File: config.mk
export PLATFORM = ihp-sg13g2
export DESIGN_NAME = edabk_receiver
export DESIGN_NICKNAME = d
export VERILOG_FILES = /design/src/rtl/edabk_uart_pkg.sv /design/src/rtl/edabk_rx_tick_gen.sv /design/src/rtl/edabk_receiver.sv
export SDC_FILE = /design/constraint.sdc
export NUM_CORES = 1
export LEC_CHECK = 0
export BUFFER_PORTS_ARGS = -buffer_cell sg13g2_buf_4
export CAP_MARGIN = 20
export CORE_UTILIZATION = 45
export DETAILED_ROUTE_END_ITERATION = 16
export SKIP_CTS_REPAIR_TIMING = 1
export SKIP_LAST_GASP = 1
export SLEW_MARGIN = 20
export SYNTH_ARGS = -nofsm -noshare
export SYNTH_HDL_FRONTEND = slang
export SYNTH_SLANG_ARGS = --single-unit
File: constraint.sdc
create_clock -name clk -period 3.7 [get_ports clk]
set_input_delay 0 -clock clk [delete_from_list [all_inputs] [get_ports clk]]
set_output_delay 0 -clock clk [all_outputs]
set_load 0.005 [all_outputs]
File: src/rtl/edabk_uart_pkg.sv
// Shared UART receive definitions: FSM states, baud-code rate table and the
// oversample divisor helper.
package edabk_uart_pkg;

  localparam int unsigned CFG_DATA_WIDTH = 8;
  localparam int          DIV_W          = 16;

  typedef enum logic [2:0] {
    ST_IDLE,
    ST_START,
    ST_DATA,
    ST_STOP,
    ST_BREAK
  } rx_state_e;

  localparam int unsigned BAUD_RATE [8] = '{
    32'd1200, 32'd2400, 32'd4800, 32'd9600,
    32'd19200, 32'd38400, 32'd57600, 32'd115200
  };

  // Rounded clk/(16*baud), never below 1 so the tick generator always advances.
  function automatic int unsigned div_for(input int unsigned clk_freq, input logic [2:0] code);
    int unsigned baud;
    int unsigned d;
    baud = BAUD_RATE[code];
    d    = (clk_freq + 32'd8 * baud) / (32'd16 * baud);
    return (d == 0) ? 32'd1 : d;
  endfunction

endpackage

File: src/rtl/edabk_rx_tick_gen.sv
// 16x oversample tick generator: one-clock tick every div clocks, realigned by
// restart so the first tick lands on the clock right after it.
module edabk_rx_tick_gen
  import edabk_uart_pkg::*;
(
  input  logic             clk,
  input  logic             reset,
  input  logic             restart,
  input  logic [DIV_W-1:0] div,
  output logic             tick
);

  logic [DIV_W-1:0] cnt_q;
  logic [DIV_W-1:0] cnt_d;

  always_comb begin
    tick  = (cnt_q == '0);
    cnt_d = cnt_q - DIV_W'(1);
    if (restart) begin
      cnt_d = '0;
    end else if (tick) begin
      cnt_d = div - DIV_W'(1);
    end
  end

  always_ff @(posedge clk) begin
    if (reset) begin
      cnt_q <= '0;
    end else begin
      cnt_q <= cnt_d;
    end
  end

endmodule

File: src/rtl/edabk_receiver.sv
// UART receive engine: 2-flop line synchronizer, 16x oversampled mid-bit FSM and
// a one-deep output register with valid/read handshake.
module edabk_receiver
  import edabk_uart_pkg::*;
#(
  parameter int unsigned DATA_WIDTH = CFG_DATA_WIDTH,
  parameter int unsigned CLK_FREQ   = 1_843_200
) (
  input  logic                  clk,
  input  logic                  reset,
  input  logic [2:0]            baudrate,
  input  logic                  rx_in,
  input  logic                  rx_read,
  output logic [DATA_WIDTH-1:0] rx_data,
  output logic                  rx_valid,
  output logic                  frame_err,
  output logic                  overrun
);

  localparam int                BCNT_W   = (DATA_WIDTH > 1) ? $clog2(DATA_WIDTH) : 1;
  localparam logic [BCNT_W-1:0] LAST_BIT = BCNT_W'(DATA_WIDTH - 1);

  logic [1:0]            sync_q;
  logic                  rx_s;
  logic [DIV_W-1:0]      div_tab [8];
  logic [DIV_W-1:0]      div_q;
  logic                  tick;

  rx_state_e             state_q, state_d;
  logic [3:0]            scnt_q, scnt_d;
  logic [BCNT_W-1:0]     bcnt_q, bcnt_d;
  logic [DATA_WIDTH-1:0] shift_q, shift_d;

  logic                  restart;
  logic                  sample_pt;
  logic                  good_frame;
  logic                  bad_frame;

  logic [DATA_WIDTH-1:0] rx_data_q, rx_data_d;
  logic                  rx_valid_q, rx_valid_d;
  logic                  frame_err_q, overrun_q;

  always_ff @(posedge clk) begin
    if (reset) begin
      sync_q <= 2'b11;
    end else begin
      sync_q <= {sync_q[0], rx_in};
    end
  end
  assign rx_s = sync_q[1];

  // Divisors are elaboration-time constants; only a mux is left in hardware.
  for (genvar gi = 0; gi < 8; gi++) begin : g_div
    assign div_tab[gi] = DIV_W'(div_for(CLK_FREQ, 3'(gi)));
  end

  edabk_rx_tick_gen u_tick_gen (
    .clk     (clk),
    .reset   (reset),
    .restart (restart),
    .div     (div_q),
    .tick    (tick)
  );

  always_ff @(posedge clk) begin
    if (reset) begin
      state_q <= ST_IDLE;
      scnt_q  <= '0;
      bcnt_q  <= '0;
      shift_q <= '0;
      div_q   <= DIV_W'(1);
    end else begin
      state_q <= state_d;
      scnt_q  <= scnt_d;
      bcnt_q  <= bcnt_d;
      shift_q <= shift_d;
      if (state_q == ST_IDLE) begin
        div_q <= div_tab[baudrate];
      end
    end
  end

  always_comb begin
    state_d = state_q;
    scnt_d  = scnt_q;
    bcnt_d  = bcnt_q;
    shift_d = shift_q;
    unique case (state_q)
      ST_IDLE: begin
        if (!rx_s) begin
          state_d = ST_START;
          scnt_d  = '0;
        end
      end
      ST_START: begin
        if (tick) begin
          if (scnt_q == 4'd7) begin
            scnt_d  = '0;
            bcnt_d  = '0;
            state_d = rx_s ? ST_IDLE : ST_DATA;
          end else begin
            scnt_d = scnt_q + 4'd1;
          end
        end
      end
      ST_DATA: begin
        if (tick) begin
          scnt_d = scnt_q + 4'd1;
          if (scnt_q == 4'd15) begin
            shift_d[bcnt_q] = rx_s;
            if (bcnt_q == LAST_BIT) begin
              state_d = ST_STOP;
            end else begin
              bcnt_d = bcnt_q + BCNT_W'(1);
            end
          end
        end
      end
      ST_STOP: begin
        if (tick) begin
          scnt_d = scnt_q + 4'd1;
          if (scnt_q == 4'd15) begin
            state_d = rx_s ? ST_IDLE : ST_BREAK;
          end
        end
      end
      ST_BREAK: begin
        if (rx_s) begin
          state_d = ST_IDLE;
        end
      end
      default: state_d = ST_IDLE;
    endcase
  end

  always_comb begin
    restart    = (state_q == ST_IDLE) && !rx_s;
    sample_pt  = tick && (scnt_q == 4'd15);
    good_frame = (state_q == ST_STOP) && sample_pt && rx_s;
    bad_frame  = (state_q == ST_STOP) && sample_pt && !rx_s;
  end

  // A pop on the completion edge frees the register for the new word.
  always_comb begin
    rx_data_d  = rx_data_q;
    rx_valid_d = rx_valid_q;
    if (good_frame && (!rx_valid_q || rx_read)) begin
      rx_data_d  = shift_q;
      rx_valid_d = 1'b1;
    end else if (rx_read) begin
      rx_valid_d = 1'b0;
    end
  end

  always_ff @(posedge clk) begin
    if (reset) begin
      rx_data_q   <= '0;
      rx_valid_q  <= 1'b0;
      frame_err_q <= 1'b0;
      overrun_q   <= 1'b0;
    end else begin
      rx_data_q   <= rx_data_d;
      rx_valid_q  <= rx_valid_d;
      frame_err_q <= bad_frame;
      overrun_q   <= good_frame && rx_valid_q && !rx_read;
    end
  end

  assign rx_data   = rx_data_q;
  assign rx_valid  = rx_valid_q;
  assign frame_err = frame_err_q;
  assign overrun   = overrun_q;

endmodule

## Word-level counts from Yosys, hierarchy flattened

Memories as Yosys holds them, arrays and structs flattened. A register that Yosys moved wholly into a read port is not among the register bits.
Index checks and enable logic that the tools add are counted.

| operators by class | value |
|---|---|
| equality and inequality tests | 18 |
| mux-type cells | 29 |
| add/sub/neg operators | 4 |
| reduce and logical (&&, ||, !) cells | 24 |
| $lt $le $gt $ge | 2 |
| bitwise operators | 1 |

Operators by type and width:

| kind | number |
|---|---|
| $mux 3 | 15 |
| $sub 16x1->16 const B | 2 |
| $ne 2x2->1 const B | 10 |
| $logic_not 16->1 | 1 |
| $mux 16 | 1 |
| $mux 4 | 4 |
| $pmux 3 s5 | 1 |
| $pmux 4 s3 | 1 |
| $logic_and 1x1->1 | 9 |
| $reduce_and 9->1 | 1 |
| $bwmux 8 | 1 |
| $eq 3x2->1 const B | 2 |
| $eq 3x3->1 const B | 2 |
| $pmux 3 s2 | 1 |
| $reduce_and 6->1 | 1 |
| $add 4x1->4 const B | 1 |
| $eq 4x3->1 const B | 1 |
| $eq 4x4->1 const B | 1 |
| $lt 3x4->1 const B | 1 |
| $not 3->4 | 1 |
| $reduce_and 4->1 | 1 |
| $reduce_bool 2->1 | 2 |
| $reduce_or 2->1 | 2 |
| $add 3x1->3 const B | 1 |
| other kinds (11) | 15 |

| storage, ports and cells | value |
|---|---|
| bits in registers | 47 |
| word-level logic and storage cells | 89 |
| input port bits | 7 |
| output and inout bits | 11 |
| memory bits (read-only) | 128 |
| memories | 1 |

Memory list:

| name | words | width | rd ports | clocked after memory_dff | write ports | line | source |
|---|---|---|---|---|---|---|---|
| (no name shown) | 8 | 16 | 1 | 1 | 0 | edabk_receiver.sv:78 | `div_q <= div_tab[baudrate];` |

## Longest topological paths before layout

Gate-level depths: netlist of the first run.

| logic depth | value |
|---|---|
| depth after elaboration | 6 |
| depth in mapped cells | 8 |
| gate-level depth less buffers | 6 |

## Cells and area by module

A second synthesis of the first run with hierarchy kept.

| second synthesis, totals | value |
|---|---|
| cells, all modules | 357 |
| area, all modules | 5,678.9 um2 |

By module, submodules not included:

| module | cells each | instances | area each (um2) | sequential area each (um2) |
|---|---|---|---|---|
| edabk_receiver | 216 | 1 | 3,634.1 | 1,861.6 |
| edabk_rx_tick_gen | 141 | 1 | 2,044.8 | 783.8 |

## Least setup slack after synthesis of the first run

No wires, ideal clock.

| timing path | value |
|---|---|
| path kind | register to register |
| start point | register u_tick_gen.cnt_q[8] |
| end point | register rx_data_q[0] (netlist: rx_data[0]) |
| slack | 2.283 ns |
| path buffers | 2 |
| required time | 3.583 ns |
| period minus slack after synthesis | 1.417 ns |
| cell stages (with the launch flop) | 9 |
| arrival time | 1.300 ns |
| setup time | 0.117 ns |
| cells stage by stage | dfrbpq_1 or4_1 buf_4 or4_1 nor3_2 nand4_1 buf_4 mux2_1 and2_1 |

| between the ends | value |
|---|---|
| word-level cells in the longest chain between the ends | 5 |

Ends and longest elaborated chain:

| element | line | source |
|---|---|---|
| from (decl) | edabk_rx_tick_gen.sv:13 | `logic [DIV_W-1:0] cnt_q;` |
| from (signal assigned) | edabk_rx_tick_gen.sv:30 | `cnt_q <= cnt_d;` |
| $logic_not 16->1 | edabk_rx_tick_gen.sv:17 | `tick = (cnt_q == '0);` |
| $logic_and 1x1->1 | edabk_receiver.sv:138 | `sample_pt = tick && (scnt_q == 4'd15);` |
| $logic_and 1x1->1 (2 in series) | edabk_receiver.sv:139 | `good_frame = (state_q == ST_STOP) && sample_pt && rx_s;` |
| $logic_and 1x1->1 | edabk_receiver.sv:147 | `if (good_frame && (!rx_valid_q \|\| rx_read)) begin` |
| to (signal assigned) | edabk_receiver.sv:162 | `rx_data_q <= rx_data_d;` |
| to (decl) | edabk_receiver.sv:39 | `logic [DATA_WIDTH-1:0] rx_data_q, rx_data_d;` |

No other way between the ends.
A chain may end at the register's enable or synchronous reset.

## Final worst setup path of the first run

| timing path | value |
|---|---|
| start point | register u_tick_gen.cnt_q[8] |
| end point | register rx_data_q[2] (netlist: rx_data[2]) |

Same word-level chain as after synthesis.

==> results of run 1 <==
==> path summary, 6_finish.rpt <==
kind	startpoint	to	cells past startpoint	slack, ns
worst min register to register	sync_q[0]$_SDFF_PP1_	sync_q[1]$_SDFF_PP1_	1	0.29
worst min-delay path	baudrate[0]	div_q[0]$_SDFFE_PP1P_	3	0.005
worst max-delay path	u_tick_gen.cnt_q[8]$_SDFF_PP0_	rx_data[2]$_SDFFE_PP0P_	6	1.69
worst max register to register	u_tick_gen.cnt_q[8]$_SDFF_PP0_	rx_data[2]$_SDFFE_PP0P_	6	1.69
==> report_power, final <==
part	switching, mW	total [mW]	internal (mW)
clock network	0.121	0.213	0.0914
logic	0.218	0.369	0.151
registers	0.0440	0.931	0.887
total	0.383	1.51	1.13
==> worst max-delay path: stages (launching register included) <==
cell and delay, ns:
dfrbpq_1 0.21, or4_1 0.29, or4_1 0.29, nor3_2 0.15, nand4_1 0.60, mux2_1 0.26, and2_1 0.09
==> synth_stat cells (3+ instances only) <==
cell / n / area share [%]
mux2_1: 18 / 6.3
buf_1: 10 / 1.4
a21o_1: 5 / 1.2
and2_1: 8 / 1.4
nor2_1: 33 / 4.6
dfrbpq_1: 54 / 51
a221oi_1: 3 / 0.84
nand2_1: 22 / 3.1
nor3_1: 11 / 1.9
o21ai_1: 10 / 1.8
or2_1: 8 / 1.4
a21oi_1: 28 / 4.9
nor4_1: 8 / 1.7
nor2b_1: 13 / 2.3
nand2b_1: 9 / 1.6
xor2_1: 4 / 1.1
or4_1: 4 / 1.1
nand4_1: 8 / 1.7
nand3_1: 18 / 3.2
a22oi_1: 4 / 0.84
xnor2_1: 4 / 1.1
inv_1: 12 / 1.3
==> flip-flops by register name, summed over array words and instances (netlist names) <==
register	flops
bcnt_q	3
div_q	7
frame_err	1
overrun	1
rx_data	8
rx_valid	1
scnt_q	4
shift_q	8
state_q	3
sync_q	2
u_tick_gen.cnt_q	16
==> through the flow <==
step / hold WS, ns / utilization [%] / std cells / area (µm²) / power [mW]
after floorplan: 0.105 / - / 361 / 5540 / 1.24
after global placement: 0.159 / 53.0 / 377 / 5770 / 1.30
after detailed placement: 0.161 / 53.0 / 377 / 5770 / 1.31
after CTS: -0.0878 / 54.3 / 388 / 5910 / 1.52
after global routing: 0.000962 / 55.1 / 393 / 5990 / 1.60
final: 0.00532 / 55.1 / 393 / 5990 / 1.51
==> area by class of cell <==
| type | instances | area (µm²) | area share [%] |
|---|---|---|---|
| flip-flops and latches | 54 | 2650 | 44.2 |
| multi-input cells | 228 | 2330 | 38.9 |
| repair buffers | 34 | 415 | 6.94 |
| tie cells | 54 | 392 | 6.54 |
| clock buffers | 9 | 131 | 2.18 |
| inverters | 12 | 65.3 | 1.09 |
| clock inverters | 2 | 10.9 | 0.182 |
==> logic make-up (layout without fill, tap and decap cells) <==
group / Yosys count / count (layout) / synth area share [%]
AO/OA/AOI/OAI: 50 / 50 / 9.60
flip-flops: 54 / 54 / 51.3
other: 1 / 54 / 0.141
buffers and inverters: 25 / 57 / 3.41
multiplexers: 18 / 18 / 6.33
XOR/XNOR: 8 / 8 / 2.25
AND/OR/NAND/NOR: 152 / 152 / 27.0
==> metal layers <==
metal   share of wire [%]  GRT usage (%)
Metal2                 50           13.3
Metal5                  0              0
Metal3                 47           9.45
Metal4                2.3              0
==> results.md, run 1 <==
- Wire length on Metal4: 184 µm
- # diodes: 0
- Cells after synthesis: 308
- Netlist cell types: 32
- Gr ovfl total: 0
- CTS tree: built
- DR iter-0 viols: 102
- Max-slew headroom: 72.7%
- Sequential-to-total area share from yosys stat: 51.3%
- Metal3 WL: 3750 µm
- Final setup viols: 0
- Total GRT Usage: 5.59%
- Initial antenna violation count: 0
- CTS Buf Count: 9
- Post-Syn Area per Cell: 16.8 µm²
- Final net count: 400
- PwrDens: 252 nW/µm²
- CTS H-Tree Depth: 3
- Critical Path RT: 3.82 ns
- Final WL: 7940 µm
- Total number of vias: 2,226
- DRC: 0
- 1st-pass router iterations: 4
- Pleak: 327 nW
- Clock Pin Slew Worst Setup and Hold Paths: 0.05 ns
- Tap cell count: 0
- Via-to-Cell Ratio: 5.66
- Post-route Metal2 wirelength: 4000 µm
- Worst min path class: primary input to register
- Routed WL per cell: 20.2 µm
- Ys Warns: 1
- Detail Route Antenna Nets: 0
- Kind of start point of the critical path: register
- Final hold vios: 0
- Min cycle time layout: 2.01 ns
- Worst slack, placed: 1.68 ns
- WP data arrival: 2.12 ns
- Run status: complete, no violations
- Max-capacitance violation count: 0
- Die height: 142 µm
- PortBufs: 17
- Category of the most critical setup path: register to register
- Fillers: 614
- RSZ-0062 raised after global routing: no
- Layout area overhead: 16.1%
- # IOs: 18
- Slew Limit Fails: 0
- Post-DP HPWL: 6140 µm
- Largest net degree at the start of global routing: 9
- Setup TNS: 0 ns
- CTS max path bufs: 2
- Fmax: 499 MHz
- First-pass GRT wire length: 13,000 µm
- Least-Margin Pin Slew: 0.683 ns
- Vias in the first global route: 2,265
- GP Congestion: 0.467
- #FFs+latches synth: 54
- Worst-skew pair later-pin latency: 0.23 ns
- Root buffer cell: buf_4
- Layout cell share with drive strength beyond 1: 8.14%
- Clk_skew: 0.00524 ns
- Die Wd: 142 µm
- Synth Flop Type: dfrbpq_1
- Critical Path End Type: register
- Clock sinks: 54
- Starting Density: 47.4%
- Row cnt: 27
- Final WS setup: 1.69 ns
- Commonest non-fill, non-tap cells in the layout: 54 x dfrbpq_1, 54 x tiehi, 33 x nor2_1
- Max IR drop VDD: 3.04 mV
- Post-synthesis cell area: 5160 µm²
- Worst-path maximum fanout: 8
- Max-fanout violation count: 0
- Placeable Area: 10,900 µm²
- Final Cycle Share: 54.2%
- Die area: 20,200 µm²
Power figures use the tool's default switching activity.
==> inputs of run 2 (changes only) <==
--- a/config.mk
+++ b/config.mk
@@ -9,6 +9,7 @@
 export CAP_MARGIN = 20
 export CORE_UTILIZATION = 45
 export DETAILED_ROUTE_END_ITERATION = 16
+export PLACE_DENSITY = 0.66
 export SKIP_CTS_REPAIR_TIMING = 1
 export SKIP_LAST_GASP = 1
 export SLEW_MARGIN = 20
==> constraint.sdc (replaced) <==
create_clock -name clk -period 1.7 [get_ports clk]
set_input_delay 0 -clock clk [delete_from_list [all_inputs] [get_ports clk]]
set_output_delay 0 -clock clk [all_outputs]
set_load 0.005 [all_outputs]
==> results.md, run 2 (synthesized netlist as in run 1, its figures left out) <==
- Run status: complete, no violations
- Placeable Area: 10,900 µm²
- Initial antenna violation count: 0
- Max-fanout violation count: 0
- Slew Limit Fails: 0
- DR iter-0 viols: 170
- Detail Route Antenna Nets: 0
- Via-to-Cell Ratio: 5.67
- Worst-path maximum fanout: 8
- Worst slack, placed: 0.111 ns
- First-pass GRT wire length: 13,300 µm
- Worst-skew pair later-pin latency: 0.23 ns
- Die Wd: 142 µm
- Final net count: 411
- Final Cycle Share: 94.2%
- Min cycle time layout: 1.60 ns
- RSZ-0062 raised after global routing: no
- Post-DP HPWL: 6160 µm
- PwrDens: 545 nW/µm²
- Clk_skew: 0.00619 ns
- Pleak: 320 nW
- Final cell count without fillers: 404
- Placed cell count: 385
- 1st-pass router iterations: 4
- # diodes: 0
- DRC: 0
- Max-slew headroom: 85.7%
- Clock sinks: 54
- Tap cell count: 0
- Total GRT Usage: 5.81%
- # IOs: 18
- CTS max path bufs: 2
- Routed WL per cell: 20.0 µm
- Clock Pin Slew Worst Setup and Hold Paths: 0.05 ns
- CTS Buf Count: 9
- Die height: 142 µm
- Hold Path Cell Cnt: 3
- Total number of vias: 2,291
- Final hold vios: 0
- Setup TNS: 0 ns
- Layout area overhead: 17.9%
- Hold EP: rx_data[6]$_SDFFE_PP0P_
- CTS H-Tree Depth: 3
- Row cnt: 27
- Setup slack of the most critical reg-to-reg path: 0.1 ns
- Max-capacitance violation count: 0
- Final WS setup: 0.0982 ns
- CTS tree: built
- Layout cell share with drive strength beyond 1: 8.91%
- Critical Path End Type: register
- Root buffer cell: buf_4
- Max IR drop VDD: 9.49 mV
- Reg2Reg Capture Point: rx_data[1]$_SDFFE_PP0P_
- WP data arrival: 1.72 ns
- Min-delay src: reset
- Critical Path RT: 1.82 ns
- Max reg flops: 16
- Commonest non-fill, non-tap cells in the layout: 54 x dfrbpq_1, 54 x tiehi, 33 x nor2_1
- Fmax: 624 MHz
- Die area: 20,200 µm²
- Worst min path class: primary input to register
- PortBufs: 17
- GP Congestion: 0.464
- Least-Margin Pin Slew: 0.360 ns
- Largest net degree at the start of global routing: 9
- Worst Reg-to-Reg Cells: 7
- Starting Density: 47.4%
- Gr ovfl total: 0
- Vias in the first global route: 2,299
- Worst r2r src: u_tick_gen.cnt_q[8]$_SDFF_PP0_
- Largest reg by FF count: u_tick_gen.cnt_q
- Final setup viols: 0
- Final WL: 8090 µm
- Kind of start point of the critical path: register
- Category of the most critical setup path: register to register
## run 2: cell count changes in the layout (fill, tap and decap cells not counted), sizes merged
cell | before | now
buf | 38 | 49
## run 2: area by class of cell
cell class	count	area [µm²]
fillers	619	4790
flip-flops and latches	54	2650
multi-input cells	228	2330
repair buffers	45	508
tie cells	54	392
clock buffers	9	131
inverters	12	65.3
clock inverters	2	10.9
## run 2: per-stage QoR
step	utilization (%)	cell area, µm²	hold WS [ns]	total power [mW]
floorplan	-	5540	0.105	2.70
global placement	53.6	5830	0.178	2.87
detailed placement	53.6	5830	0.180	2.87
CTS	54.9	5970	-0.0705	3.33
global route	55.9	6080	0.00423	3.51
finish	55.9	6080	0.0207	3.32
## run 2: worst max-delay path: stages (launching register included)
cell      delay, ns
dfrbpq_1       0.21
or4_1          0.30
or4_1          0.23
nor3_2         0.14
nand4_1        0.16
buf_2          0.18
mux2_1         0.17
and2_1         0.09
## run 2: worst max path at each step
stage                                         startpoint                      end  cells after the start  slack (ns)
after floorplan           u_tick_gen.cnt_q[8]$_SDFF_PP0_  rx_data[0]$_SDFFE_PP0P_                      8        0.28
after global placement    u_tick_gen.cnt_q[8]$_SDFF_PP0_   bcnt_q[2]$_SDFFE_PP0P_                      6        0.15
after detailed placement  u_tick_gen.cnt_q[8]$_SDFF_PP0_  rx_data[1]$_SDFFE_PP0P_                      7        0.11
after CTS                 u_tick_gen.cnt_q[8]$_SDFF_PP0_  rx_data[1]$_SDFFE_PP0P_                      7        0.09
after global routing      u_tick_gen.cnt_q[8]$_SDFF_PP0_  rx_data[1]$_SDFFE_PP0P_                      7       0.007
final                     u_tick_gen.cnt_q[8]$_SDFF_PP0_  rx_data[1]$_SDFFE_PP0P_                      7         0.1
## run 2: power by group
part           switching (mW)  internal, mW
registers              0.0881          1.93
logic                   0.485         0.359
clock network           0.255         0.199
total                   0.828          2.49
## run 2: per-layer routing
layer / wire (µm) / track usage (%)
Metal2: 4150 / 14.2
Metal5: 0 / 0
Metal4: 238 / 0.0231
Metal3: 3700 / 9.54
==> inputs of run 3 (changes only) <==
--- a/config.mk
+++ b/config.mk
@@ -8,6 +8,7 @@
 export BUFFER_PORTS_ARGS = -buffer_cell sg13g2_buf_4
 export CAP_MARGIN = 20
 export CORE_UTILIZATION = 45
+export CTS_BUF_LIST = sg13g2_buf_8
 export DETAILED_ROUTE_END_ITERATION = 16
 export PLACE_DENSITY = 0.66
 export SKIP_CTS_REPAIR_TIMING = 1
==> results.md, run 3 (synthesized netlist as in run 1, its figures left out) <==
- Run status: complete, no violations
- PwrDens: 581 nW/µm²
- Initial antenna violation count: 0
- Via-to-Cell Ratio: 5.71
- WP data arrival: 1.66 ns
- Commonest non-fill, non-tap cells in the layout: 54 x dfrbpq_1, 54 x tiehi, 33 x nor2_1
- Placement Cell Area: 5830 µm²
- Largest net degree at the start of global routing: 9
- Post-route cell area: 6100 µm²
- CTS max path bufs: 2
- Clock sinks: 54
- Category of the most critical setup path: register to register
- Min cycle time layout: 1.60 ns
- Root buffer cell: buf_8
- 1st-pass router iterations: 4
- Routed WL per cell: 20.0 µm
- Combinational share of power: 23.7%
- Max reg flops: 16
- Total GRT Usage: 5.84%
- Worst r2r src: u_tick_gen.cnt_q[8]$_SDFF_PP0_
- Row cnt: 27
- Layout area overhead: 18.2%
- Clock share of power: 19.2%
- Max IR drop VDD: 9.49 mV
- Max stage delay on crit path: 0.30 ns
- Critical Path RT: 1.76 ns
- # IOs: 18
- Final core utilization: 56.1%
- Worst min path class: primary input to register
- CP max-delay cell: or4_1
- Metal3 WL: 3700 µm
- Slew Limit Fails: 0
- Post-DP HPWL: 6160 µm
- RSZ-0062 raised after global routing: no
- Seq pwr share: 57.2%
- Kind of start point of the critical path: register
- Max-capacitance violation count: 0
- GP Congestion: 0.464
- Internal power: 2.69 mW
- Total number of vias: 2,282
- Die height: 142 µm
- Post-route Metal2 wirelength: 4050 µm
- DR iter-0 viols: 177
- Die area: 20,200 µm²
- Least-Margin Pin Slew: 0.358 ns
- DRC: 0
- Crit path from: u_tick_gen.cnt_q[8]$_SDFF_PP0_
- Clk_skew: 0.00244 ns
- Vias in the first global route: 2,300
- Setup TNS: 0 ns
- CTS tree: built
- Starting Density: 47.4%
- Sw Ratio: 24.2%
- Final net count: 407
- Fmax: 625 MHz
- Final WL: 7980 µm
- Worst-path maximum fanout: 8
- Pleak: 321 nW
- Gr ovfl total: 0
- Critical Path End Type: register
- Clock Pin Slew Worst Setup and Hold Paths: 0.03 ns
- Detail Route Antenna Nets: 0
- Largest reg by FF count: u_tick_gen.cnt_q
- Psw: 0.858 mW
- CTS H-Tree Depth: 3
- PortBufs: 17
- Final setup viols: 0
- Layout cell share with drive strength beyond 1: 9.00%
- # diodes: 0
- Final hold vios: 0
- CTS Buf Count: 9
- Worst-skew pair later-pin latency: 0.17 ns
- Most used cell, CP: or4_1
- Total Power: 3.54 mW
- Die Wd: 142 µm
- Tap cell count: 0
- CP Cell Sequence: or4_1 -> or4_1 -> nor3_2 -> nand4_1 -> buf_2 -> mux2_1 -> and2_1
- First-pass GRT wire length: 13,300 µm
- Fillers: 620
- Max-fanout violation count: 0
- Wire length on Metal4: 236 µm
- Final Cycle Share: 94.2%
- Max-slew headroom: 85.7%
- Min-delay src: baudrate[2]
- Placeable Area: 10,900 µm²
run 3: worst paths after layout:
kind,end,slack [ns],cells past startpoint
hold / removal,div_q[6]$_SDFFE_PP0P_,0.05,4
setup / recovery,rx_data[1]$_SDFFE_PP0P_,0.1,7
setup reg to reg,rx_data[1]$_SDFFE_PP0P_,0.1,7
hold reg to reg,sync_q[1]$_SDFF_PP1_,0.28,1
run 3: cell type report:
class | instances | area, µm² | share of cell area (%)
Multi-Input combinational cell | 228 | 2330 | 38.2
Sequential cell | 54 | 2650 | 43.4
Clock buffer | 9 | 212 | 3.48
Inverter | 12 | 65.3 | 1.07
Tie cell | 54 | 392 | 6.42
Clock inverter | 2 | 10.9 | 0.178
Timing Repair Buffer | 41 | 443 | 7.26
run 3: stage by stage:
step | cells | worst slack [ns] | hold slack, ns
final | 400 | 0.0991 | 0.0473
after global routing | 400 | 0.00946 | 0.0390
after CTS | 396 | 0.0942 | -0.00829
after detailed placement | 385 | 0.111 | 0.180
after global placement | 385 | 0.146 | 0.178
after floorplan | 361 | 0.283 | 0.105
run 3: per-layer routing:
metal	global-route usage (%)	vias up	share of wire [%]
Metal5	0	-	0
Metal4	0.0231	0	3.0
Metal3	9.79	42	46
Metal2	14.0	993	51
Metal1	-	1247	-
run 3: worst max-delay path: cells and delay by family, from the launching register on:
| kind | cells | cell delay [ns] |
|---|---|---|
| buffers and inverters | 1 | 0.18 |
| and+or+nand+nor | 5 | 0.92 |
| DFF | 1 | 0.20 |
| muxes | 1 | 0.17 |
run 3: power groups by stage:
stage / registers (mW) / logic [mW] / clock network [mW]
detailed placement: 2.04 / 0.829 / 0
finish: 2.03 / 0.838 / 0.679
global route: 2.04 / 0.951 / 0.753
floorplan: 2.02 / 0.677 / 0
global placement: 2.04 / 0.826 / 0
CTS: 2.03 / 0.835 / 0.707
